File: config.mk
export PLATFORM = ihp-sg13g2
export DESIGN_NAME = uart_rx_param
export DESIGN_NICKNAME = d
export VERILOG_FILES = /design/src/rtl/uart_rx_param.sv
export SDC_FILE = /design/constraint.sdc
export NUM_CORES = 1
export LEC_CHECK = 0
export BUFFER_PORTS_ARGS = -buffer_cell sg13g2_buf_2
export CAP_MARGIN = 20
export CORE_AREA = 24 24 199 150
export DETAILED_ROUTE_END_ITERATION = 10
export DIE_AREA = 0 0 223 174
export HOLD_SLACK_MARGIN = 0.15
export PLACE_DENSITY = 0.47
export SYNTH_ARGS = -nofsm -noshare
export SYNTH_HDL_FRONTEND = slang
export SYNTH_SLANG_ARGS = --single-unit
File: constraint.sdc
create_clock -name CLK -period 1.2 [get_ports CLK]
set_input_delay 0 -clock CLK [delete_from_list [all_inputs] [get_ports CLK]]
set_output_delay 0 -clock CLK [all_outputs]
set_load 0.05 [all_outputs]
File: src/rtl/uart_rx_param.sv
// uart_rx_param: oversampling UART receiver with a runtime baud divisor,
// false-start rejection, parity/framing/break/overrun status and a
// valid/ready output handshake.
// Optional build macro: UART_RX_MAJORITY_VOTE_EN (2-of-3 vote per bit,
// decision one tick later than the single-sample build).
module uart_rx_param #(
    parameter int DATA_W     = 8,
    parameter int OVERSAMPLE = 16,
    parameter int DIV_W      = 16
) (
    input  logic              CLK,
    input  logic              RST_N,
    input  logic [DIV_W-1:0]  ClkDiv,
    input  logic [1:0]        ParityMode,
    input  logic              StopBits,
    input  logic              Rx,
    output logic [DATA_W-1:0] RxData,
    output logic              RxValid,
    input  logic              RxReady,
    output logic              ParityErr,
    output logic              FrameErr,
    output logic              BreakDet,
    output logic              Overrun
);

    typedef enum logic [2:0] {
        S_IDLE,
        S_START,
        S_DATA,
        S_PARITY,
        S_STOP1,
        S_STOP2,
        S_WAIT_IDLE
    } state_e;

    localparam int CW = $clog2(OVERSAMPLE);
    localparam int IW = (DATA_W > 1) ? $clog2(DATA_W) : 1;
`ifdef UART_RX_MAJORITY_VOTE_EN
    localparam int DECIDE_PT = OVERSAMPLE / 2;
`else
    localparam int DECIDE_PT = OVERSAMPLE / 2 - 1;
`endif
    localparam logic [CW-1:0] DECIDE   = CW'(DECIDE_PT);
    localparam logic [CW-1:0] CNT_LAST = CW'(OVERSAMPLE - 1);
    localparam logic [IW-1:0] IDX_LAST = IW'(DATA_W - 1);

    // synchroniser
    logic rx_meta_q, rx_sync_q;

    // tick generator
    logic [DIV_W-1:0] div_cnt_q, div_lim_q;
    logic             tick;

    // frame FSM state
    state_e            state_q, state_d;
    logic [CW-1:0]     cnt_q, cnt_d;
    logic [IW-1:0]     idx_q, idx_d;
    logic [DATA_W-1:0] shift_q, shift_d;
    logic [1:0]        pmode_q, pmode_d;
    logic              sb_q, sb_d;
    logic              par_err_q, par_err_d;
    logic              par_bit_q, par_bit_d;
    logic              stop1_q, stop1_d;

    // completion strobe and the flags that go with it
    logic              done;
    logic              done_fe;
    logic              done_brk;
    logic              stop1_now;

    // sampled bit
    logic              bit_val;
    logic              sample;

    // output holding registers
    logic [DATA_W-1:0] data_q;
    logic              valid_q, pe_q, fe_q, brk_q, ovr_q;

    // Two-flop synchroniser; idles high so reset never looks like a start bit
    always_ff @(posedge CLK or negedge RST_N) begin
        if (!RST_N) begin
            rx_meta_q <= 1'b1;
            rx_sync_q <= 1'b1;
        end else begin
            rx_meta_q <= Rx;
            rx_sync_q <= rx_meta_q;
        end
    end

    // Tick divider; the limit is reloaded only at wrap so a ClkDiv change
    // never truncates or stretches the period in progress
    always_ff @(posedge CLK or negedge RST_N) begin
        if (!RST_N) begin
            div_cnt_q <= '0;
            div_lim_q <= '0;
        end else if (tick) begin
            div_cnt_q <= '0;
            div_lim_q <= ClkDiv;
        end else begin
            div_cnt_q <= div_cnt_q + DIV_W'(1);
        end
    end

    assign tick = (div_cnt_q == div_lim_q);

`ifdef UART_RX_MAJORITY_VOTE_EN
    logic [1:0] maj_q;

    // Capture the two samples preceding the decision tick for the vote
    always_ff @(posedge CLK or negedge RST_N) begin
        if (!RST_N) begin
            maj_q <= 2'b11;
        end else if (tick) begin
            if (cnt_q == CW'(DECIDE_PT - 2)) maj_q[0] <= rx_sync_q;
            if (cnt_q == CW'(DECIDE_PT - 1)) maj_q[1] <= rx_sync_q;
        end
    end

    assign bit_val = (maj_q[0] & maj_q[1]) | (maj_q[0] & rx_sync_q) |
                     (maj_q[1] & rx_sync_q);
`else
    assign bit_val = rx_sync_q;
`endif

    // cnt_q is the index of the tick being processed; the start-detect tick is 0
    assign sample = tick && (cnt_q == DECIDE);

    // Frame state registers
    always_ff @(posedge CLK or negedge RST_N) begin
        if (!RST_N) begin
            state_q   <= S_IDLE;
            cnt_q     <= '0;
            idx_q     <= '0;
            shift_q   <= '0;
            pmode_q   <= 2'b10;
            sb_q      <= 1'b0;
            par_err_q <= 1'b0;
            par_bit_q <= 1'b0;
            stop1_q   <= 1'b1;
        end else begin
            state_q   <= state_d;
            cnt_q     <= cnt_d;
            idx_q     <= idx_d;
            shift_q   <= shift_d;
            pmode_q   <= pmode_d;
            sb_q      <= sb_d;
            par_err_q <= par_err_d;
            par_bit_q <= par_bit_d;
            stop1_q   <= stop1_d;
        end
    end

    // Next-state logic: everything advances on Tick only
    always_comb begin
        state_d   = state_q;
        cnt_d     = cnt_q;
        idx_d     = idx_q;
        shift_d   = shift_q;
        pmode_d   = pmode_q;
        sb_d      = sb_q;
        par_err_d = par_err_q;
        par_bit_d = par_bit_q;
        stop1_d   = stop1_q;
        done      = 1'b0;
        done_fe   = 1'b0;
        stop1_now = (state_q == S_STOP1) ? bit_val : stop1_q;

        if (tick) begin
            cnt_d = (cnt_q == CNT_LAST) ? '0 : cnt_q + CW'(1);
            case (state_q)
                S_IDLE: begin
                    cnt_d = '0;
                    if (!rx_sync_q) begin
                        // this tick is count 0, the next one is count 1
                        state_d   = S_START;
                        cnt_d     = CW'(1);
                        idx_d     = '0;
                        shift_d   = '0;
                        pmode_d   = ParityMode;
                        sb_d      = StopBits;
                        par_err_d = 1'b0;
                        par_bit_d = 1'b0;
                        stop1_d   = 1'b1;
                    end
                end
                S_START: begin
                    if (sample) state_d = bit_val ? S_IDLE : S_DATA;
                end
                S_DATA: begin
                    if (sample) begin
                        shift_d[idx_q] = bit_val;
                        if (idx_q == IDX_LAST) begin
                            idx_d   = '0;
                            state_d = pmode_q[1] ? S_STOP1 : S_PARITY;
                        end else begin
                            idx_d = idx_q + IW'(1);
                        end
                    end
                end
                S_PARITY: begin
                    if (sample) begin
                        par_bit_d = bit_val;
                        // even: error on odd total; odd: error on even total
                        par_err_d = (^shift_q) ^ bit_val ^ pmode_q[0];
                        state_d   = S_STOP1;
                    end
                end
                S_STOP1: begin
                    if (sample) begin
                        stop1_d = bit_val;
                        if (sb_q) begin
                            state_d = S_STOP2;
                        end else begin
                            done    = 1'b1;
                            done_fe = ~bit_val;
                        end
                    end
                end
                S_STOP2: begin
                    if (sample) begin
                        done    = 1'b1;
                        done_fe = ~stop1_q | ~bit_val;
                    end
                end
                S_WAIT_IDLE: begin
                    cnt_d = '0;
                    if (rx_sync_q) state_d = S_IDLE;
                end
                default: state_d = S_IDLE;
            endcase

            // a framing error leaves the line possibly still low: wait for idle
            if (done) state_d = done_fe ? S_WAIT_IDLE : S_IDLE;
        end
    end

    // Break: a completely low frame through the first stop bit
    assign done_brk = (shift_q == '0) && (pmode_q[1] || !par_bit_q) && !stop1_now;

    // Output register with valid/ready hold; a frame that finds the slot
    // occupied and not being drained is dropped and flagged as overrun
    always_ff @(posedge CLK or negedge RST_N) begin
        if (!RST_N) begin
            data_q  <= '0;
            valid_q <= 1'b0;
            pe_q    <= 1'b0;
            fe_q    <= 1'b0;
            brk_q   <= 1'b0;
            ovr_q   <= 1'b0;
        end else begin
            ovr_q <= 1'b0;
            if (done) begin
                if (!valid_q || RxReady) begin
                    data_q  <= shift_q;
                    valid_q <= 1'b1;
                    pe_q    <= par_err_q;
                    fe_q    <= done_fe;
                    brk_q   <= done_brk;
                end else begin
                    ovr_q <= 1'b1;
                end
            end else if (valid_q && RxReady) begin
                valid_q <= 1'b0;
            end
        end
    end

    assign RxData    = data_q;
    assign RxValid   = valid_q;
    assign ParityErr = pe_q;
    assign FrameErr  = fe_q;
    assign BreakDet  = brk_q;
    assign Overrun   = ovr_q;

endmodule

=== Word-level counts from Yosys, hierarchy flattened ===
Index checks and enable logic that the tools add are counted.

* Memories: 0
* Memory bits (writable): 0
* Output and inout bits: 13
* Bits in latches: 0
* Input port bits: 23
* Flip-flop bits (word level): 71
* ROM bits: 0

* Reductions and logical operators: 24
* Mux-type cells: 52
* Equal/unequal tests: 24
* Shift operators: 0
* Add/sub/neg operators: 3
* Multiply operators: 0
* Order comparisons: 2
* Divide/modulo/power cells: 0
* Bitwise logic cells: 5

{| class="wikitable"
|+ Operator list
! kind !! count
|-
| 3-bit 2-to-1 mux || 14
|-
| 1-bit 2-to-1 mux || 22
|-
| 3-bit case mux with 7 select lines || 1
|-
| 3-bit != test (second input constant) || 6
|-
| 16-bit by 1-bit adder with 16-bit output (second input constant) || 1
|-
| 16-bit == test || 1
|-
| 16-bit 2-to-1 mux || 1
|-
| 8-bit 2-to-1 mux || 2
|-
| 8-bit case mux with 2 select lines || 1
|-
| 3-bit == test (second input constant) || 4
|-
| 4-bit AND reduction || 3
|-
| 2-bit != test (second input constant) || 5
|-
| 1-bit case mux with 2 select lines || 5
|-
| 10-bit AND reduction || 1
|-
| 8-bit bitwise mux || 1
|-
| 8-bit zero test || 1
|-
| 4-bit case mux with 2 select lines || 1
|-
| 2-bit nonzero test || 4
|-
| 8-bit XOR reduction || 1
|-
| 3-bit by 2-bit == test with 1-bit output (second input constant) || 2
|-
| 3-bit by 2-bit != test with 1-bit output (second input constant) || 2
|-
| 3-bit case mux with 2 select lines || 1
|-
| 1-bit logical AND || 5
|-
| 4-bit by 1-bit adder with 4-bit output (second input constant) || 1
|-
| 18 further kinds || 24
|}

=== Longest topological paths before layout ===
Gate-level depths: netlist of run 1.

* Depth after elaboration: 8
* Gate-level depth with buffers: 7
* Gate-level depth less buffers: 5

=== Worst setup path before layout of run 1 ===
No wires, ideal clock.

* Path type: register -> register
* From: reg div_cnt_q[8]
* To: reg fe_q, in the netlist FrameErr
* Clock period less this slack: 1.287 ns
* Arrival time: 1.163 ns
* Cell stages (with the launch flop): 8
* Slack: -0.087 ns
* Cells stage by stage: dfrbpq_1 -> xor2_1 -> nor4_1 -> and4_1 -> buf_2 -> and3_2 -> buf_8 -> mux2_1

* Word-level cells in the longest chain between the ends: 7
* Elaborated cells between the ends (all ways): 13

{| class="wikitable"
|+ Ends and longest elaborated chain
! element !! line !! RTL
|-
| start: declaration || 51 || <nowiki>logic [DIV_W-1:0] div_cnt_q, div_lim_q;</nowiki>
|-
| start signal: assignment || 100 || <nowiki>div_cnt_q <= div_cnt_q + DIV_W'(1);</nowiki>
|-
| 16-bit == test (*) || 104 || <nowiki>assign tick = (div_cnt_q == div_lim_q);</nowiki>
|-
| 1-bit logical AND || 126 || <nowiki>assign sample = tick && (cnt_q == DECIDE);</nowiki>
|-
| 1-bit 2-to-1 mux (on tied branches) || 220, 209 ||
|-
| 1-bit case mux with 2 select lines || 170 || <nowiki>case (state_q)</nowiki>
|-
| 1-bit 2-to-1 mux (2 in series) || 168 || <nowiki>if (tick) begin</nowiki>
|-
| 2-bit AND reduction (no line) || - ||
|-
| end signal: assignment || 257 || <nowiki>fe_q <= done_fe;</nowiki>
|-
| end: declaration || 77 || <nowiki>logic valid_q, pe_q, fe_q, brk_q, ovr_q;</nowiki>
|}

Every way passes the cells marked *; elsewhere a longest branch is shown, timed or not. The select of a mux whose other input is x is not followed.
A chain may end at the register's enable or synchronous reset.

=== Worst setup path in the final report of run 1 ===
* From: reg div_lim_q[2]
* To: reg state_q[1]

* Word-level cells in the longest chain between the ends: 7
* Elaborated cells between the ends (all ways): 22

{| class="wikitable"
|+ Ends and longest elaborated chain
! element !! line !! RTL
|-
| start: declaration || 51 ||
|-
| start signal: assignment || 98 || <nowiki>div_lim_q <= ClkDiv;</nowiki>
|-
| 16-bit == test (*) || 104 ||
|-
| 1-bit logical AND || 126 ||
|-
| 1-bit 2-to-1 mux (on tied branches) || 220, 209 ||
|-
| 1-bit case mux with 2 select lines || 170 ||
|-
| 1-bit 2-to-1 mux || 168 ||
|-
| 3-bit != test (no line), or another cell as far along || - ||
|-
| 10-bit AND reduction (no line) / 3-bit 2-to-1 mux (equally long branches) || - ||
|-
| end signal: assignment || 141 || <nowiki>state_q <= state_d;</nowiki>
|-
| end: declaration || 55 || <nowiki>state_e state_q, state_d;</nowiki>
|}

Marked as above.

==> flow_summary.yaml, run 1 <==
power_and_ir_drop:
  relative_contribution_of_combinational_cells_to_total_power_pct: 5.0
  share_of_total_power_in_the_clock_network_pct: 44.2
  seq_power_share_pct: 50.8
  vdd_ir_drop_max_uv: 12200
  power.density_mw_per_mm2: 686
  power.switching_fraction_pct: 16.0
  p_switching_mw: 1.06
  p_int_mw: 5.56
  p_leak_nw: 796
cells_and_area:
  antenna_cells_inserted: 0
  mostFrequentLayoutCell: "sg13g2_buf_1"
  filler_cell_count: 1243
  final_net_count: 555
  design_area_sq_mm: 0.00965
  fin_cells: 545
  layout_common_cells: "86 x sg13g2_buf_1, 59 x sg13g2_dfrbpq_1, 50 x sg13g2_buf_2"
  syn2layout_area_growth_pct: 48.4
  layout-drive-gt1-share_pct: 25.7
clock_network:
  cts_made_buffers: 17
  clkTransAtPathRegs_ps: 30
  ctsRootBufferMaster: "sg13g2_buf_8"
  clockBufferDepth: 2
  clk-insertion-delay-late_ps: 290
  numClockSinks: 71
  cts_tree: "built"
  clock_tree.htree_level_count: 4
logic_synthesis:
  yosys_warnings: 1
  synthesis.instances: 348
  synth_top_cells_by_area: "sg13g2_dfrbpq_1 54%, sg13g2_mux2_1 10%, sg13g2_xor2_1 6.0%, sg13g2_nor2_1 3.3%, sg13g2_o21ai_1 3.1%"
  synth_largest_type_area_fraction_pct: 53.5
  synth_nets: 371
  yosys.area.top_type: "sg13g2_dfrbpq_1"
  post_synth_instance_area_sq_mm: 0.00650
  synth.lib_cells_used.distinct: 30
  ys_seq_elements: 71
  synth_top_flop_cell: "sg13g2_dfrbpq_1"
  syn_avg_cell_area_sq_um: 18.7
  seq_area_frac_synth_pct: 53.5
global_route:
  grt_first_pass_wirelength_microns: 20900
  grt_usage_pct: 4.70
  largest_net_degree_at_the_start_of_global_routing: 17
  globalRouteOverflowTotal: 0
  antenna_found_initial: 0
  first_global_vias: 3378
timing:
  fmaxAchievable_ghz: 0.751
  slew_headroom_pct: 89.3
  final_min_period_over_clock_period_pct: 111
  worst-slew-pin-transition_ps: 270
  report.final.setup_viol: 53
  finalHoldViolations: 0
  post-route-worst-setup-slack_ps: -131
  final-max-slew-violation-count: 0
  post_route_hold_slack_ps: 174
  time_the_worst_path_needs_with_i_o_delays_and_setup_ps: 1330
  drv_fanout: 1
  fin_skew_ps: 4.37
  rsz0062_at_grt: "true"
die:
  core_area_sq_mm: 0.0211
  die_width_microns: 223
  top_level_ports: 36
  fp.dieH_microns: 174
  initial_core_util_pct: 30.8
  fp-row-count: 32
  num_tap_cells: 0
  dieArea_sq_mm: 0.0388
run_status:
  run_status: "complete, but fails checks"
  failing_checks: "max-fanout violations, negative setup slack"
placement:
  placed_area_sq_mm: 0.00775
  dpl.cell_count: 480
  gpl.final_weighted_congestion: 0.444
  post-dp-hpwl_microns: 9430
  numPortBuffers: 35
flow_run:
  drv_cap: 0
drt:
  drt_first_iter_violations: 123
  wire_per_inst_microns: 23.4
  num_vias: 2958
  drt.antenna.violating_nets: 0
  average_via_count_per_standard_cell: 5.43
  drt_pre_antenna_iters: 4
  drc: 0
  drt_wirelength_microns: 12700
worst_setup_path:
  startpoint_type: "register"
  worst-path-max-fanout: 3
  critical_path.endpoint_type: "register"
  worstRegToRegCells: 7
  crit_required_ps: 1380
  rrSetupSlack_ps: -130
  cp_data_arrival_time_ps: 1510
  timing_worst_setup_path_type: "reg2reg"
worst_hold_path:
  hold-path-cell-count: 3
  min-delay-path-class: "in2reg"
==> cells by family after synthesis <==
family          Yosys count  share of synthesized area [%]
compound gates           40                           5.92
xor+xnor                 40                           8.93
buf+inv                  38                           4.33
flops                    71                           53.5
mux                      36                           10.0
simple gates            123                           17.3
==> cells in the mapped netlist, types with 2 or more instances <==
library cell,instances
sg13g2_nand2b_1,4
sg13g2_nor2b_1,6
sg13g2_a21oi_1,12
sg13g2_and4_1,3
sg13g2_buf_2,8
sg13g2_buf_4,2
sg13g2_nor2_1,30
sg13g2_o21ai_1,22
sg13g2_nand2_1,19
sg13g2_nand3_1,13
sg13g2_and2_1,4
sg13g2_inv_1,22
sg13g2_nand4_1,15
sg13g2_nor3_1,10
sg13g2_dfrbpq_1,71
sg13g2_a21o_1,4
sg13g2_or4_1,2
sg13g2_xor2_1,27
sg13g2_mux2_1,36
sg13g2_xnor2_1,13
sg13g2_and3_1,2
sg13g2_buf_1,5
sg13g2_nor4_1,11
==> worst max-delay path, cell delays in order (launching register included) <==
cell and delay [ps]:
sg13g2_dfrbpq_2 190, sg13g2_xor2_1 110, sg13g2_nor4_2 200, sg13g2_nand4_1 160, sg13g2_buf_2 110, sg13g2_a221oi_1 140
sg13g2_buf_2 150, sg13g2_mux2_1 160
==> worst paths after layout <==
check                                   from             to
worst min register to register     rx_meta_q        bit_val
worst max-delay path            div_lim_q[2]     state_q[1]
worst max register to register  div_lim_q[2]     state_q[1]
max in group asynchronous              RST_N        Overrun
worst min-delay path                      Rx      rx_meta_q
min in group asynchronous              RST_N  div_lim_q[12]
==> through the flow <==
step | utilization [%] | TNS (ps) | power [mW] | worst slack (ps)
detailed placement | 36.7 | -5560 | 3.64 | -149
floorplan | - | -227 | 3.49 | -22.7
CTS | 45.1 | -4330 | 6.66 | -131
global route | 45.6 | -9770 | 6.82 | -213
global placement | 36.7 | -4850 | 3.64 | -160
finish | 45.6 | -3440 | 6.61 | -131
==> registers in the layout, summed over array words and instances, names as in the netlist <==
| signal | flops |
|---|---|
| div_cnt_q | 16 |
| div_lim_q | 16 |
| RxData | 8 |
| shift_q | 8 |
| cnt_q | 4 |
| idx_q | 3 |
| state_q | 3 |
| pmode_q | 2 |
| BreakDet | 1 |
| FrameErr | 1 |
| Overrun | 1 |
| ParityErr | 1 |
| RxValid | 1 |
| bit_val | 1 |
| par_bit_q | 1 |
| par_err_q | 1 |
| rx_meta_q | 1 |
| sb_q | 1 |
| stop1_q | 1 |
==> cell type report <==
class / instances / area (sq um) / share of cell area, %
inverter: 22 / 120 / 1.24
clock inverter: 9 / 49.0 / 0.508
clock buffer: 23 / 793 / 8.22
sequential: 71 / 3500 / 36.3
multi-input combinational: 239 / 2940 / 30.4
timing repair buffer: 181 / 2250 / 23.3
==> power by group through the flow <==
stage               logic [mW]  clock network (mW)  registers (mW)
global route             0.363                3.09            3.37
detailed placement       0.260                   0            3.38
CTS                      0.330                2.97            3.35
global placement         0.260                   0            3.38
floorplan                0.122                   0            3.37
finish                   0.330                2.92            3.36
==> timing repair <==
item	in CTS	in global routing
gates resized for setup	57	19
setup buffers	10	2
endpoints found under the setup margin	67	69
hold buffers	22	0
hold endpoints to repair	33	0
pin swaps	21	12
==> layer usage <==
metal	GRT usage, %	wire length, microns	part of all wire (%)
Metal2	10.9	6620	52
Metal4	0.0112	56	0.44
Metal5	0	0	0
Metal3	8.17	6060	48
No activity file was read; power rests on OpenSTA's default activity.
==> run 2, diff against run 1 <==
Settings changed: CORE_AREA 24 24 199 150 to 24 24 170 173, DIE_AREA 0 0 223 174 to 0 0 194 197.
==> run 2 against run 1 <==
Compared with the run above:
- the flow still finishes with violations (max-fanout violations, negative setup slack)
- highest routed layer unchanged
- flip-flop and latch count unchanged
- non-clock buffer count down 14
- clock skew up 2.7 ps
- first-iteration DRC count down 11%
- worst setup slack better by 25 ps
- sequential power about the same
- critical path type unchanged
==> flow_summary.yaml, run 2 (synthesis results as in run 1) <==
timing:
  finalHoldViolations: 0
  final-max-slew-violation-count: 0
  rsz0062_at_grt: "true"
  slew_headroom_pct: 90.2
  worst-slew-pin-transition_ps: 245
  report.final.setup_viol: 49
  final_min_period_over_clock_period_pct: 109
  fin_skew_ps: 7.08
  fmaxAchievable_ghz: 0.766
  drv_fanout: 1
  post-route-worst-setup-slack_ps: -106
  tns_ps: -2250
  time_the_worst_path_needs_with_i_o_delays_and_setup_ps: 1310
  post_route_hold_slack_ps: 174
worst_setup_path:
  regToRegStartpoint: "div_lim_q[0]"
  crit_required_ps: 1370
  worstRegToRegCells: 6
  timing_worst_setup_path_type: "reg2reg"
  critical_path.endpoint_type: "register"
  rr_endpoint: "RxData[7]"
  cpMaxStageDelayCell: "sg13g2_and4_2"
  startpoint: "div_lim_q[0]"
  capture_point_of_the_critical_path: "RxData[7]"
  worst-path-max-fanout: 8
  critical_path.cell_chain: "xor2_1, nor4_2, and4_2, and3_2, buf_8, mux2_1"
  startpoint_type: "register"
  cp_data_arrival_time_ps: 1480
  rrSetupSlack_ps: -110
  slowest_delay_ps: 250
drt:
  drc: 0
  route.metal3.wl_microns: 5840
  average_via_count_per_standard_cell: 5.55
  drt_wirelength_microns: 12300
  drt_first_iter_violations: 110
  num_vias: 2936
  wl_metal2_microns: 6430
  metal4_wirelength_microns: 49
  drt.antenna.violating_nets: 0
  wire_per_inst_microns: 23.3
  drt_pre_antenna_iters: 4
die:
  num_tap_cells: 0
  core_area_sq_mm: 0.0210
  fp.dieH_microns: 197
  dieArea_sq_mm: 0.0382
  die_width_microns: 194
  fp-row-count: 38
  top_level_ports: 36
  initial_core_util_pct: 31.0
power_and_ir_drop:
  seq_power_share_pct: 50.9
  share_of_total_power_in_the_clock_network_pct: 44.1
  relative_contribution_of_combinational_cells_to_total_power_pct: 4.9
  p_switching_mw: 1.02
  power.density_mw_per_mm2: 712
  p_leak_nw: 804
  fin_total_pwr_mw: 6.54
  p_int_mw: 5.52
  vdd_ir_drop_max_uv: 8460
  power.switching_fraction_pct: 15.6
worst_hold_path:
  min-delay-path-class: "in2reg"
  hold-path-cell-count: 3
  min-delay-start: "Rx"
clock_network:
  clk-insertion-delay-late_ps: 300
  ctsRootBufferMaster: "sg13g2_buf_8"
  clock_tree.htree_level_count: 4
  cts_tree: "built"
  clockBufferDepth: 2
  cts_made_buffers: 17
  clkTransAtPathRegs_ps: 30
  numClockSinks: 71
placement:
  numPortBuffers: 35
  pre_cts_ws_ps: -154
  post-dp-hpwl_microns: 9340
  gpl.final_weighted_congestion: 0.471
  placed_area_sq_mm: 0.00754
  dpl.cell_count: 469
global_route:
  largest_net_degree_at_the_start_of_global_routing: 17
  grt_usage_pct: 4.56
  grt_first_pass_wirelength_microns: 19700
  globalRouteOverflowTotal: 0
  first_global_vias: 3303
  antenna_found_initial: 0
cells_and_area:
  final_net_count: 541
  largestRegisters: "div_cnt_q (16), div_lim_q (16)"
  design_area_sq_mm: 0.00919
  filler_cell_count: 1250
  syn2layout_area_growth_pct: 41.3
  layout_common_cells: "85 x sg13g2_buf_1, 62 x sg13g2_dfrbpq_1, 47 x sg13g2_buf_2"
  fin_cells: 529
  layout-drive-gt1-share_pct: 21.4
  post-route-util_pct: 43.8
  mostFrequentLayoutCell: "sg13g2_buf_1"
  antenna_cells_inserted: 0
run_status:
  run_status: "complete, but fails checks"
  failing_checks: "max-fanout violations, negative setup slack"
flow_run:
  drv_cap: 0
run 2: changes by cell type in the layout (fill, tap and decap cells not counted), moves of 3 or more:
| cell | delta |
|---|---|
| sg13g2_buf_16 | -6 |
| sg13g2_buf_2 | -3 |
| sg13g2_buf_4 | -3 |
| sg13g2_buf_8 | -3 |
| sg13g2_dfrbpq_1 | +3 |
| sg13g2_dfrbpq_2 | -3 |
| sg13g2_nor2_1 | +10 |
| sg13g2_nor2_2 | -10 |
run 2: how the worst min path moves through the flow:
| stage | to | slack, ps |
|---|---|---|
| 2_1_floorplan | rx_meta_q | 50 |
| 3_3_place_gp | rx_meta_q | 120 |
| 3_5_place_dp | rx_meta_q | 110 |
| 4_1_cts | rx_meta_q | 170 |
| 5_1_grt | rx_meta_q | 180 |
| 6_report | rx_meta_q | 170 |
run 2: cell type report:
type                       instances  area, sq um  share of cell area (%)
timing repair buffer             167         1840                    20.1
multi-input combinational        239         2900                    31.6
sequential                        71         3490                    38.0
inverter                          22          120                    1.30
clock inverter                     9         49.0                   0.533
clock buffer                      21          778                    8.47
run 2: power by group through the flow:
stage | combinational (mW) | clock (mW) | sequential, mW
detailed placement | 0.270 | 0 | 3.36
CTS | 0.318 | 2.94 | 3.33
global placement | 0.270 | 0 | 3.35
global route | 0.357 | 3.05 | 3.34
finish | 0.322 | 2.89 | 3.33
floorplan | 0.122 | 0 | 3.37
run 2: worst max-delay path, delay by kind of cell (launching register included):
kind                      cells  cell delay [ps]
xor gates and xnor gates      1              120
buffers and inverters         1              100
DFF                           1              180
muxes                         1              160
and+or+nand+nor               3              630
run 2: repair_timing:
action                     in CTS  in global routing
setup endpoints to repair      65                 65
pin swaps                      12                  9
gates resized for setup        20                 29
hold buffers                   22                  0
hold endpoints to repair       37                  0
setup buffers                   2                  7
run 2: per-layer routing:
layer | vias up | track usage (%) | part of all wire, %
Metal1 | 1616 | - | -
Metal4 | 0 | 0 | 0.40
Metal2 | 1307 | 10.4 | 52
Metal3 | 13 | 8.05 | 47
Metal5 | - | 0 | 0
==> run 3, diff against run 2 <==
Settings changed: ABC_AREA from default to 1, CELL_PAD_IN_SITES_DETAIL_PLACEMENT from default to 1, CELL_PAD_IN_SITES_GLOBAL_PLACEMENT from default to 1, CORE_AREA 24 24 170 173 to 24 24 168 171, DIE_AREA 0 0 194 197 to 0 0 192 195, PLACE_DENSITY 0.47 to 0.57.
==> run 3 against run 2 <==
Compared with the run above:
- the flow still finishes with violations (max-fanout violations, negative setup slack)
- total power is 4.2% lower
- worst setup slack got worse by 230 ps
- global-route usage grew 0.81 points
- sequential power down 5%
- core utilization increased by 1.1 points
- maximum frequency decreased by 15%
- first-iteration DRC count grew 31%
- sequential share of layout area fell by 0.46 points
- synthesized cell count increased by 9.5%
- critical path type unchanged
- critical endpoint is now div_cnt_q[15]
- largest cell class unchanged
- largest power group unchanged
==> flow_summary.yaml, run 3 <==
timing:
  final-max-slew-violation-count: 0
  finalHoldViolations: 0
  tns_ps: -12420
  fmaxAchievable_ghz: 0.651
  final_min_period_over_clock_period_pct: 128
  drv_fanout: 1
  rsz0062_at_grt: "true"
  time_the_worst_path_needs_with_i_o_delays_and_setup_ps: 1540
  post-route-worst-setup-slack_ps: -336
  slew_headroom_pct: 90.8
  fin_skew_ps: 2.88
  worst-slew-pin-transition_ps: 230
  report.final.setup_viol: 60
worst_setup_path:
  critical_path.cell_chain: "buf_2, nand2_2, nor3_2, nand4_1, nor3_2, nand4_1, buf_2, nor3_2, buf_1, nand3_1, nand2_1, nor2b_2"
  regToRegStartpoint: "div_cnt_q[1]"
  startpoint_type: "register"
  timing_worst_setup_path_type: "reg2reg"
  worstRegToRegCells: 12
  worst-path-max-fanout: 4
  critical_path.endpoint_type: "register"
  timing.critical_path.mode_cell: "sg13g2_nor3_2"
  cp_data_arrival_time_ps: 1720
  rrSetupSlack_ps: -340
  slowest_delay_ps: 200
  rr_endpoint: "div_cnt_q[15]"
  crit_required_ps: 1380
  cpMaxStageDelayCell: "sg13g2_nand4_1"
die:
  fp-row-count: 38
  fp.dieH_microns: 195
  top_level_ports: 36
  num_tap_cells: 0
  dieArea_sq_mm: 0.0374
  initial_core_util_pct: 30.4
  core_area_sq_mm: 0.0207
  die_width_microns: 192
cells_and_area:
  area_occupied_by_multi_input_gates_sq_mm: 0.00267
  antenna_cells_inserted: 0
  filler_cell_count: 1433
  largestRegisters: "div_cnt_q (16), div_lim_q (16)"
  mostFrequentLayoutCell: "sg13g2_buf_1"
  layout-drive-gt1-share_pct: 26.3
  final_net_count: 605
  layout_common_cells: "97 x sg13g2_buf_1, 63 x sg13g2_dfrbpq_1, 55 x sg13g2_buf_2"
  syn2layout_area_growth_pct: 47.8
  ff_latch_area_sq_mm: 0.00349
  fin_cells: 594
clock_network:
  clkTransAtPathRegs_ps: 30
  clk-insertion-delay-late_ps: 300
  ctsRootBufferMaster: "sg13g2_buf_8"
  clock_tree.htree_level_count: 4
  numClockSinks: 71
  cts_tree: "built"
  cts_made_buffers: 17
  clockBufferDepth: 2
run_status:
  run_status: "complete, but fails checks"
  failing_checks: "max-fanout violations, negative setup slack"
flow_run:
  drv_cap: 0
global_route:
  grt_first_pass_wirelength_microns: 22600
  globalRouteOverflowTotal: 0
  first_global_vias: 3512
  largest_net_degree_at_the_start_of_global_routing: 17
  antenna_found_initial: 0
  grt_usage_pct: 5.38
logic_synthesis:
  synth_nets: 404
  synth_top_flop_cell: "sg13g2_dfrbpq_1"
  post_synth_instance_area_sq_mm: 0.00629
  ys_seq_elements: 71
  yosys.area.top_type: "sg13g2_dfrbpq_1"
  synthesis.instances: 381
  syn_avg_cell_area_sq_um: 16.5
  seq_area_frac_synth_pct: 55.3
  synth.lib_cells_used.distinct: 24
  synth_top_cells_by_area: "sg13g2_dfrbpq_1 55%, sg13g2_nand2_1 6.2%, sg13g2_mux2_1 5.8%, sg13g2_nor2_1 5.7%, sg13g2_o21ai_1 5.0%"
  yosysMostFrequentCell: "sg13g2_dfrbpq_1"
  synth_largest_type_area_fraction_pct: 55.3
  synth.top_cells.by_count: "71 x sg13g2_dfrbpq_1, 54 x sg13g2_nand2_1, 49 x sg13g2_nor2_1"
  yosys_warnings: 1
drt:
  drt_wirelength_microns: 14400
  drt_first_iter_violations: 144
  drt.antenna.violating_nets: 0
  average_via_count_per_standard_cell: 5.32
  drc: 0
  drt_pre_antenna_iters: 4
  num_vias: 3159
  wire_per_inst_microns: 24.2
worst_hold_path:
  min-delay-path-class: "in2reg"
  hold-path-cell-count: 3
  min_delay_worst_endpoint: "rx_meta_q"
  min-delay-start: "Rx"
power_and_ir_drop:
  power.density_mw_per_mm2: 674
  p_leak_nw: 727
  vdd_ir_drop_max_uv: 21900
placement:
  gpl.final_weighted_congestion: 0.506
  pre_cts_ws_ps: -411
  dpl.cell_count: 515
  post-dp-hpwl_microns: 10500
  numPortBuffers: 35
run 3: cell count changes after synthesis, moves of 6 or more:
| cell | change |
|---|---|
| sg13g2_nand2_1 | +35 |
| sg13g2_xor2_1 | -26 |
| sg13g2_inv_1 | +24 |
| sg13g2_nor2_1 | +19 |
| sg13g2_mux2_1 | -16 |
| sg13g2_o21ai_1 | +13 |
| sg13g2_nor3_1 | +11 |
| sg13g2_nor4_1 | -11 |
| sg13g2_nand4_1 | -9 |
| sg13g2_xnor2_1 | +6 |
run 3: timing repair:
action                                  CTS  global route
gates resized for setup                  59            34
hold endpoints to repair                 33             0
endpoints found under the setup margin   65            68
hold buffers                             22             0
setup buffers                            24             9
pin swaps                                13            15
run 3: kinds of logic after synthesis:
logic type	synth area share [%]
multiplexers	5.77
AND/OR/NAND/NOR	21.5
AO/OA/AOI/OAI	7.82
XOR/XNOR	4.62
buffers and inverters	5.02
flip-flops	55.3
run 3: through the flow:
step | total power [mW] | area, sq um | hold slack, ps | utilization [%]
floorplan | 3.23 | 6340 | 50.8 | -
global placement | 3.32 | 7420 | 125 | 35.9
detailed placement | 3.32 | 7420 | 126 | 35.9
CTS | 6.33 | 9080 | 170 | 43.9
global route | 6.45 | 9290 | 172 | 44.9
finish | 6.27 | 9290 | 181 | 44.9
run 3: cell type report:
class,count,area share [%]
Sequential cell,71,37.6
Multi-Input combinational cell,256,28.7
Timing Repair Buffer,190,21.8
Clock buffer,22,8.45
Inverter,46,2.95
Clock inverter,9,0.527
run 3: where the power goes:
part | internal [mW] | total, mW | switching, mW
Sequential | 3.17 | 3.18 | 0.00983
Combinational | 0.0937 | 0.157 | 0.0631
Clock | 2.06 | 2.93 | 0.865
run 3: critical path: cells and delay by family, from the launching register on:
family	cells	cell delay, ps
simple gates	9	930
flops	1	190
buf+inv	3	300
run 3: worst max-delay path by stage:
stage,start,endpoint,slack [ps],cells after the start
final,div_cnt_q[1],div_cnt_q[15],-340,12
after global routing,div_lim_q[15],RxData[4],-470,10
after CTS,div_lim_q[1],RxData[4],-360,10
after detailed placement,div_cnt_q[13],cnt_q[1],-410,10
after global placement,div_cnt_q[3],cnt_q[1],-330,10
after floorplan,div_cnt_q[0],div_cnt_q[15],-130,9
run 3: per-layer routing:
layer	wire length [microns]	track usage, %	vias up
Metal1	-	-	1726
Metal2	8680	14.3	1409
Metal3	5530	7.79	24
Metal4	142	0.0585	0
Metal5	0	0	-
